==> src/rtl/enc_filter.sv <==
// enc_filter: input conditioning and quadrature decode for one rotary encoder.
//
// Each raw channel passes through a two-flop synchronizer and an independent
// debounce filter; the clean pair is then decoded as a Gray-code sequence.
//
// Ports:
//   clk        system clock
//   reset_n    synchronous active-low reset
//   a_raw      raw channel A pin (asynchronous, idle high)
//   b_raw      raw channel B pin (asynchronous, idle high)
//   a_clean    debounced channel A
//   b_clean    debounced channel B
//   cw         one-cycle pulse per clockwise step   (AB 11->01->00->10->11)
//   ccw        one-cycle pulse per counter-clockwise step
//   err        one-cycle pulse when both clean bits change in the same cycle
//   err_count  saturating count of err pulses
module enc_filter #(
    parameter int unsigned DEBOUNCE_CYCLES = 500,
    parameter int unsigned ERR_W           = 8
) (
    input  logic             clk,
    input  logic             reset_n,
    input  logic             a_raw,
    input  logic             b_raw,
    output logic             a_clean,
    output logic             b_clean,
    output logic             cw,
    output logic             ccw,
    output logic             err,
    output logic [ERR_W-1:0] err_count
);

    localparam logic [15:0] TERM = 16'(DEBOUNCE_CYCLES - 1);

    // Channel index 1 = A, 0 = B throughout.
    logic [1:0]  sync1;
    logic [1:0]  sync2;
    logic [1:0]  clean;
    logic [15:0] cnt [2];
    logic [1:0]  prev;

    logic        cw_next;
    logic        ccw_next;
    logic        err_next;

    always_ff @(posedge clk) begin
        if (!reset_n) begin
            sync1 <= '1;
            sync2 <= '1;
        end else begin
            sync1 <= {a_raw, b_raw};
            sync2 <= sync1;
        end
    end

    // The clean value only moves after the synchronized level has disagreed
    // with it for DEBOUNCE_CYCLES consecutive cycles; any agreement restarts.
    always_ff @(posedge clk) begin
        if (!reset_n) begin
            clean <= '1;
            for (int unsigned i = 0; i < 2; i++) begin
                cnt[i] <= '0;
            end
        end else begin
            for (int unsigned i = 0; i < 2; i++) begin
                if (sync2[i] == clean[i]) begin
                    cnt[i] <= '0;
                end else if (cnt[i] == TERM) begin
                    clean[i] <= sync2[i];
                    cnt[i]   <= '0;
                end else begin
                    cnt[i] <= cnt[i] + 16'd1;
                end
            end
        end
    end

    assign a_clean = clean[1];
    assign b_clean = clean[0];

    // Transition prev -> clean; at most one of the three flags is ever set.
    always_comb begin
        cw_next  = 1'b0;
        ccw_next = 1'b0;
        err_next = 1'b0;
        if ((prev ^ clean) == 2'b11) begin
            err_next = 1'b1;
        end else begin
            unique case ({prev, clean})
                4'b11_01, 4'b01_00, 4'b00_10, 4'b10_11: cw_next  = 1'b1;
                4'b01_11, 4'b00_01, 4'b10_00, 4'b11_10: ccw_next = 1'b1;
                default: ;
            endcase
        end
    end

    always_ff @(posedge clk) begin
        if (!reset_n) begin
            prev      <= 2'b11;
            cw        <= 1'b0;
            ccw       <= 1'b0;
            err       <= 1'b0;
            err_count <= '0;
        end else begin
            prev <= clean;
            cw   <= cw_next;
            ccw  <= ccw_next;
            err  <= err_next;
            if (err_next && (err_count != '1)) begin
                err_count <= err_count + 1'b1;
            end
        end
    end

endmodule

==> config.mk <==
export PLATFORM = asap7
export DESIGN_NAME = enc_filter
export DESIGN_NICKNAME = d
export VERILOG_FILES = /design/src/rtl/enc_filter.sv
export SDC_FILE = /design/constraint.sdc
export NUM_CORES = 1
export LEC_CHECK = 0
export CAP_MARGIN = 20
export CORE_MARGIN = 1
export CORE_UTILIZATION = 62
export CORNER = TC
export CTS_BUF_LIST = BUFx8_ASAP7_75t_R BUFx16f_ASAP7_75t_R
export DETAILED_ROUTE_END_ITERATION = 8
export DONT_BUFFER_PORTS = 1
export PLACE_DENSITY = 0.78
export SETUP_SLACK_MARGIN = 40.0
export SYNTH_ARGS = -nofsm -noshare
export SYNTH_HDL_FRONTEND = slang
export SYNTH_SLANG_ARGS = --single-unit
export TNS_END_PERCENT = 10
==> constraint.sdc <==
# times in ps, capacitances in fF
create_clock -name clk -period 305 [get_ports clk]
set_input_delay 61 -clock clk [delete_from_list [all_inputs] [get_ports clk]]
set_output_delay 61 -clock clk [all_outputs]
set_load 1 [all_outputs]
Word level (Yosys, flattened, before mapping)
Memories as Yosys holds them, arrays and structs flattened. Index checks and enable logic that the tools add are counted.

Add/sub/neg operators: 3. Reduce and logical (&&, ||, !) cells: 6. Multiplexer cells: 32. Bitwise logic cells: 10. Eq/ne operators: 14.

Operator list (count): 2-to-1 mux 16 bit (6); adder 16 x 1 -> 16 bit (second input constant) (2); equality test 16 x 9 -> 1 bit (second input constant) (2); 2-to-1 mux 1 bit (26); equality test 4 bit (second input constant) (4); adder 8 x 1 -> 8 bit (second input constant) (1); equality test 4 x 3 -> 1 bit (second input constant) (2); != test 8 bit (second input constant) (1); OR reduction 4 bit (2); OR 1 bit (6); equality test 4 x 1 -> 1 bit (second input constant) (1); equality test 4 x 2 -> 1 bit (second input constant) (1); AND reduction 2 bit (2); NOT 1 bit (3); equality test 1 bit (2); equality test 2 bit (second input constant) (1); OR reduction 2 bit (1); XOR 2 bit (1); logical AND 1 bit (1).

Logic and storage cells: 75. Register bits: 19. Memories: 1. RAM bits: 32.

Memories: cnt (depth 2, bits a word 16, rd ports 2, clocked after Yosys merged registers in 0, write ports 2, line 39) `logic [15:0] cnt [2];`.

Depth between registers and ports, before layout
Gate-level depths: netlist (run 1).

Word-level depth: 7. Depth in mapped cells: 5. Gate-level depth less buffers: 4.

Least setup slack after synthesis (run 1)
Ideal clock, no wire load.

Path type: flip-flop to flip-flop. Start point: memory cnt[0][0]. End point: memory cnt[0][12]. Arrival time: 238.8 ps. Buffers on the path: 1. Stages on the path, launching flop included: 6. Setup slack: 46.0 ps. Library setup time: 20.1 ps. Cell sequence: DFFHQNx1 -> OR4x1 -> BUFx3 -> OR5x1 -> NAND2x1 -> AND3x2.

RTL lines (line): from (decl) (39).

==> impl_metrics.toml, run 1 <==
[power]
leakagePower_nw = 32.6
total_power_uw = 351
p_per_area_nw_per_um2 = 9830
irDropWorstVdd_uv = 2770

[placed_design]
io_buffers = 0
dp_hpwl_um = 332
routabilityCongestion = 0.575
pre_cts_slack_ps = 33.3

[global_route]
grt.total_usage_pct = 6.85
m4_usage_pct = 2.58
m3_usage_pct = 14.0
grt_start_max_net_pins = 17
overflow = 0
grt_pass1_wl_um = 793
grt_use_m2_pct = 14.9
grt_pass1_vias = 1888
busiest_layer = "M2"

[worst_setup_path]
cp.required_ps = 345
cp-end-kind = "flip-flop"
arrival_ps = 306
startpoint_type = "flip-flop"
crit_type = "flip-flop to flip-flop"
crit_fanout = 10

[synthesis]
yosysSeqAreaShare_pct = 44.8
synth_cells = 227
synth-seq-cells = 51
ys_warn_count = 1
synth_xor_area_share_pct = 7.28
synth_comb_area_leader = "simple AND/OR/NAND/NOR gates"
synthesis.area_sq_um = 33.2
synth-async-reset-ratio_pct = 0
yosys.area.top_type = "DFFHQNx1"
yosysMostFrequentCell = "DFFHQNx1"
synth_fp_nets = 231
synth_top_cell_area_share_pct = 44.8
synthSimpleGateAreaFrac_pct = 35.9
ys_dominant_reg_cell = "DFFHQNx1"
synth.distinct_cells = 29
yosys.area_share.adder_pct = 0
synthTopCellsByArea = "DFFHQNx1 45%, NAND2x1 5.5%, XOR2x2 5.3%"
synth_compound_area_share_pct = 7.99
syn_area_per_cell_sq_um = 0.146
synth_common_cells = "51 x DFFHQNx1, 21 x NAND2x1, 19 x AND3x1"

[clock_tree]
cts-root-buf = "BUFx8"
h-tree-depth = 2
cts_tree = "built"
cts_buffer_depth = 2
clkSinkCount = 51
cts_buffers = 5
clk_pin_slew_ps = 18
cts_setup_buffers = 0
clk_latency_ps = 49

[route]
drt_first_pass_iters = 3
post_drt_wl_per_cell_um = 1.59
m2_length_um = 185
wl_m3_um = 226
route.detailed.drc = 0
wl_um = 450
viasPerCell = 6.76
drt_iter0_drc = 38
route.m4.wl_um = 29
vias = 1914
ant_nets = 0

[timing]
timing.final.ws_setup_ps = 39.5
setup_tns_ps = 0
hold_viol = 0
period_share_pct = 87.1
max_freq_ghz = 3.77
fin_skew_ps = 2.88
setup_violations = 0
slew_viol_final = 0
min_period_ps = 266
slew_headroom_pct = 80.3
rsz0062_at_grt = "true"
worst_slew_pin_slew_ps = 63.1

[hold_path]
hold_path_class = "input pin to flip-flop"

[flow_run]
maxCapViolCount = 0

[layout]
nNetsFinal = 234
fillers = 226
n_antenna_cell = 0
seqCellArea_sq_um = 14.9
drive_gt1_share_pct = 27.7
syn_to_final_growth_pct = 7.41
multi_input_area_sq_um = 17.0

[run_status]
outcome = "complete, no violations"

[floorplan]
start_util_pct = 64.9
core_area_sq_um = 51.2
die-area_sq_um = 86.9
io_pins = 17
die-width_um = 9.32
die-height_um = 9.32
num_rows = 26
==> power by group <==
part | internal (mW) | switching [mW] | total [mW]
logic | 0.00191 | 0.00241 | 0.00434
clock network | 0.0809 | 0.0665 | 0.147
registers | 0.198 | 0.000726 | 0.199
==> critical path: stages (launching register included) <==
cell and delay, ps:
DFFHQNx1 76, OR4x2 69, OR4x1 54, XOR2x2 40, AND2x4 18
==> final timing paths <==
kind,startpoint,end,slack (ps),cells after the start
worst max-delay path,cnt[1][0]$_SDFF_PN0_,cnt[1][13]$_SDFF_PN0_,39,4
worst min-delay path,reset_n,sync2[0]$_SDFF_PN1_,4,1
worst max register to register,cnt[1][0]$_SDFF_PN0_,cnt[1][13]$_SDFF_PN0_,39,4
worst min register to register,sync1[0]$_SDFF_PN1_,sync2[0]$_SDFF_PN1_,46,1
==> sequential cells by signal, summed over array words and instances, names as in the netlist <==
name and flops:
ccw 1, sync2 2, sync1 2, prev 2, cnt 32, clean 2, err_count 8, cw 1
err 1
==> area by class of cell <==
cell class | count | area share, %
tap | 52 | 4.25
multi-input combinational | 154 | 47.8
sequential | 51 | 41.7
timing repair buffer | 3 | 0.735
clock buffer | 6 | 3.35
clock inverter | 2 | 0.408
inverter | 15 | 1.84
==> kinds of logic (layout without fill, tap and decap cells) <==
logic type      count (synthesis)  in the layout
simple gates                  117            117
flops                          51             51
compound gates                 22             22
buf+inv                        22             26
xor+xnor                       15             15
==> cell usage in the layout (no fill, tap or decap), drive strengths merged, types with 4 or more instances in the layout <==
| cell | Yosys | layout |
|---|---|---|
| XNOR2 | 4 | 4 |
| AND2 | 13 | 13 |
| OR4 | 11 | 11 |
| NAND2 | 21 | 21 |
| OR2 | 6 | 6 |
| AND3 | 29 | 29 |
| DFFHQN | 51 | 51 |
| OR5 | 6 | 6 |
| BUF | 7 | 9 |
| NOR2 | 9 | 9 |
| AND4 | 5 | 5 |
| XOR2 | 11 | 11 |
| INV | 15 | 17 |
| OAI21 | 9 | 9 |
| OR3 | 13 | 13 |
==> what timing repair did <==
item	in CTS	in global routing
hold buffers	0	0
setup endpoints to repair	1	4
hold endpoints to repair	0	0
cloned	0	0
gates resized for setup	1	1
==> metrics by stage <==
stage | instances | hold WS (ps) | instance area (sq um) | utilization (%)
detailed placement | 275 | 46.2 | 34.3 | 67.1
floorplan | 227 | 45.7 | 33.2 | -
CTS | 283 | 3.26 | 35.7 | 69.7
finish | 283 | 3.91 | 35.7 | 69.7
global placement | 275 | 46.5 | 34.3 | 67.1
global route | 283 | 3.34 | 35.7 | 69.7
==> metal layers <==
| metal | vias to the layer above | share of wire (%) |
|---|---|---|
| M1 | 792 | - |
| M2 | 1045 | 41 |
| M3 | 66 | 50 |
| M4 | 11 | 6.4 |
| M5 | 0 | 1.8 |
| M6 | 0 | 0 |
| M7 | - | 0 |
No activity file was read; power rests on OpenSTA's default activity.
==> inputs of run 2 (changes only) <==
- CORE_UTILIZATION: 62 -> 56
- PLACE_DENSITY: 0.78 -> 0.75
- clock period: 305 -> 220 ps (I/O delays scaled with it)
==> impl_metrics.toml, run 2 (synthesis results as in run 1) <==
[placed_design]
dp_cells = 333
dp_hpwl_um = 387
routabilityCongestion = 0.532
io_buffers = 0

[clock_tree]
h-tree-depth = 2
cts_buffer_depth = 2
cts-root-buf = "BUFx8"
clkSinkCount = 51
clk_pin_slew_ps = 17
cts_tree = "built"
cts_buffers = 5
clk_latency_ps = 49

[worst_setup_path]
crit_fanout = 4
rr_worst_depth = 4
startpoint_type = "flip-flop"
cp-end-kind = "flip-flop"
crit_type = "flip-flop to flip-flop"
cp.required_ps = 260
arrival_ps = 272

[floorplan]
die-height_um = 9.70
core_area_sq_um = 58.0
start_util_pct = 57.3
die-area_sq_um = 94.1
num_rows = 28
io_pins = 17
die-width_um = 9.70

[route]
wl_um = 535
top_layer = "M5"
wl_m3_um = 251
m2_length_um = 229
drt_iter0_drc = 37
viasPerCell = 6.46
ant_nets = 0
post_drt_wl_per_cell_um = 1.53
route.m4.wl_um = 44
drt_first_pass_iters = 3
route.detailed.drc = 0
vias = 2262

[timing]
period_share_pct = 106
max_freq_ghz = 4.30
fin_skew_ps = 2.44
setup_violations = 32
timing.final.ws_setup_ps = -12.5
slew_headroom_pct = 83.9
hold_viol = 0
rsz0062_at_grt = "true"
min_period_ps = 232
slew_viol_final = 0
worst_slew_pin_slew_ps = 51.6

[flow_run]
maxCapViolCount = 0

[power]
p_per_area_nw_per_um2 = 11500
leakagePower_nw = 46.4
irDropWorstVdd_uv = 3660

[layout]
drive_gt1_share_pct = 45.2
syn_to_final_growth_pct = 25.4
postLayoutCoreUtil_pct = 71.9
nNetsFinal = 297
n_antenna_cell = 0
top_regs = "cnt: 32 flops, err_count: 8 flops"
top_register = "cnt"
mostFrequentLayoutCells = "59 x BUFx3, 51 x DFFHQNx1, 21 x NAND2x1"
mostFrequentLayoutCell = "BUFx3"
final_cells = 350
largest_reg_flops = 32

[global_route]
grt_start_max_net_pins = 17
grt_pass1_vias = 2082
grt.total_usage_pct = 7.18
overflow = 0
grt_pass1_wl_um = 893

[run_status]
outcome = "finished, violations left"
violations = "negative setup slack"

[hold_path]
hold_path_class = "input pin to flip-flop"
min_delay_path_depth = 1
-- run 2: changes by cell type in the layout (fill, tap and decap cells not counted), sizes merged --
cell / delta
INV: -1
OR4: +1
BUF: +63
-- run 2: timing repair --
item	CTS	global route
pin swaps	34	18
setup endpoints to repair	52	52
hold buffers	1	1
setup buffers	4	2
hold endpoints to repair	12	1
resized for setup	17	1
gates cloned	1	0
-- run 2: path summary, 6_finish.rpt --
kind,startpoint,end,slack [ps]
max,cnt[1][7]$_SDFF_PN0_,cnt[1][13]$_SDFF_PN0_,-12
min,a_raw,sync1[1]$_SDFF_PN1_,1
max reg2reg,cnt[1][7]$_SDFF_PN0_,cnt[1][13]$_SDFF_PN0_,-12
min reg2reg,sync1[0]$_SDFF_PN1_,sync2[0]$_SDFF_PN1_,47
-- run 2: report_power, final --
| part | internal (mW) | switching [mW] | total, mW |
|---|---|---|---|
| combinational | 0.00431 | 0.00520 | 0.00953 |
| sequential | 0.275 | 0.000801 | 0.276 |
| clock | 0.109 | 0.0844 | 0.193 |
| total | 0.389 | 0.0904 | 0.479 |
-- run 2: per-layer routing --
layer	global-route usage (%)	up-vias
M3	13.3	102
M4	2.49	12
M2	17.0	1227
M5	2.24	0
M7	0	-
M6	0	0
M1	-	921
-- run 2: cell type report --
type                            count  area [sq um]
Tap cell                           56          1.63
Fill cell                         282          16.3
Clock buffer                        7          1.22
Timing Repair Buffer               65          5.89
Multi-Input combinational cell    155          17.1
Sequential cell                    51          14.9
Inverter                           15         0.875
Clock inverter                      1        0.0437
-- run 2: stage by stage --
step / area [sq um] / TNS (ps) / hold WS (ps) / worst slack (ps) / total power, mW
after floorplan: 33.2 / -683 / 45.7 / -39.0 / 0.293
after global placement: 39.3 / -171 / 40.5 / -20.7 / 0.293
after CTS: 41.4 / -98.8 / 0.602 / -11.1 / 0.481
after global routing: 41.7 / -311 / 0.121 / -16.5 / 0.489
after detailed placement: 39.3 / -205 / 40.6 / -22.9 / 0.293
final: 41.7 / -120 / 1.23 / -12.5 / 0.479
-- run 2: critical path: stages, from the launching register on --
cell	delay (ps)
DFFHQNx1	57
OR5x1	58
OR4x1	51
XOR2x2	39
AND2x4	18
==> inputs of run 3 (changes only) <==
- CORE_ASPECT_RATIO: default -> 1.75
- CORE_UTILIZATION: 56 -> 30
- PLACE_DENSITY: 0.75 -> 0.46
==> impl_metrics.toml, run 3 (synthesis results as in run 1) <==
[run_status]
outcome = "finished, violations left"
violations = "negative setup slack"

[route]
drt_first_pass_iters = 2
viasPerCell = 5.27
route.detailed.drc = 0
ant_nets = 0
post_drt_wl_per_cell_um = 1.40
drt_iter0_drc = 16
wl_um = 563
vias = 2123

[timing]
worst_slew_pin_slew_ps = 57.3
slew_viol_final = 0
slew_headroom_pct = 82.1
max_freq_ghz = 4.26
fin_skew_ps = 2.92
period_share_pct = 107
hold_viol = 0
min_period_ps = 235
setup_violations = 28
setup_tns_ps = -171
timing.final.ws_setup_ps = -14.7
rsz0062_at_grt = "true"

[clock_tree]
clkSinkCount = 51
h-tree-depth = 2
cts_buffer_depth = 2
clk_pin_slew_ps = 19
cts_buffers = 5
cts-root-buf = "BUFx8"
clk_latency_ps = 50
cts_tree = "built"

[layout]
largest_reg_flops = 32
syn_to_final_growth_pct = 30.4
drive_gt1_share_pct = 46.8
top_regs = "cnt: 32 flops, err_count: 8 flops"
postLayoutCoreUtil_pct = 39.9
mostFrequentLayoutCells = "67 x BUFx3, 51 x DFFHQNx1, 21 x NAND2x1"
final_cells = 403
nNetsFinal = 304
n_antenna_cell = 0
mostFrequentLayoutCell = "BUFx3"
top_register = "cnt"

[placed_design]
io_buffers = 0
dp_cells = 386
dp_hpwl_um = 430
routabilityCongestion = 0.508

[worst_setup_path]
crit_fanout = 4
crit_chain = "OR5x1, OR4x1, XOR2x2, AND2x4"
cp-end-kind = "flip-flop"
arrival_ps = 275
cp_slowest_stage_delay_ps = 62
crit_type = "flip-flop to flip-flop"
crit_slowest_cell = "OR5x1"
cp.required_ps = 261
reg2reg_slack_ps = -15
startpoint_type = "flip-flop"
path_buf_inv = 0
path_delay_family = "simple AND/OR/NAND/NOR gates"

[global_route]
grt_pass1_wl_um = 954
overflow = 0
grt_start_max_net_pins = 17
grt.total_usage_pct = 4.74
grt_pass1_vias = 2186

[floorplan]
core_area_sq_um = 109
num_rows = 51
io_pins = 17
die-width_um = 9.96
die-height_um = 15.9
start_util_pct = 30.6
die-area_sq_um = 158

[flow_run]
maxCapViolCount = 0

[hold_path]
hold_path_class = "input pin to flip-flop"

[power]
leakagePower_nw = 47.1
irDropWorstVdd_uv = 4220
total_power_uw = 465
p_per_area_nw_per_um2 = 10700
-- run 3: per-stage QoR --
| stage | setup slack (ps) | instance area, sq um | hold WS (ps) |
|---|---|---|---|
| finish | -14.7 | 43.3 | 12.1 |
| global route | -21.8 | 43.3 | 11.1 |
| CTS | -17.6 | 43.2 | 12.2 |
| detailed placement | -23.9 | 41.2 | 41.3 |
| global placement | -22.5 | 41.2 | 40.5 |
| floorplan | -39.0 | 33.2 | 45.7 |
-- run 3: layout make-up --
cell class                 instances  area [sq um]
timing repair buffer              73          6.52
inverter                          15         0.846
clock buffer                       5         0.875
sequential                        51          14.9
tap                              102          2.97
fill                             564          65.2
clock inverter                     3         0.233
multi-input combinational        154          17.0
-- run 3: final timing paths --
check,cells past startpoint,start,endpoint
worst max-delay path,4,cnt[1][7]$_SDFF_PN0_,cnt[1][13]$_SDFF_PN0_
worst min-delay path,2,reset_n,err_count[3]$_SDFFE_PN0P_
worst max register to register,4,cnt[1][7]$_SDFF_PN0_,cnt[1][13]$_SDFF_PN0_
worst min register to register,1,sync1[1]$_SDFF_PN1_,sync2[1]$_SDFF_PN1_
-- run 3: repair_timing --
| action | 4_1_cts | 5_1_grt |
|---|---|---|
| hold endpoints to repair | 14 | 0 |
| setup buffers | 4 | 2 |
| pin swaps | 35 | 15 |
| resized for setup | 15 | 0 |
| cloned | 0 | 0 |
| hold buffers | 3 | 0 |
| setup endpoints to repair | 51 | 51 |
-- run 3: report_power, final --
part	switching, mW	leakage (nW)	internal, mW
Clock	0.0960	1.45	0.0838
Sequential	0.000731	11.1	0.275
Combinational	0.00532	34.5	0.00472
Total	0.102	47.1	0.363
-- run 3: metal layers --
| layer | routed length [um] | part of all wire, % | up-vias | GRT usage [%] |
|---|---|---|---|---|
| M7 | 0 | 0 | - | 0 |
| M6 | 0 | 0 | 0 | 0 |
| M5 | 12 | 2.1 | 0 | 1.84 |
| M4 | 27 | 4.8 | 9 | 1.62 |
| M3 | 304 | 54 | 36 | 10.6 |
| M2 | 218 | 39 | 1146 | 8.78 |
| M1 | - | - | 932 | - |
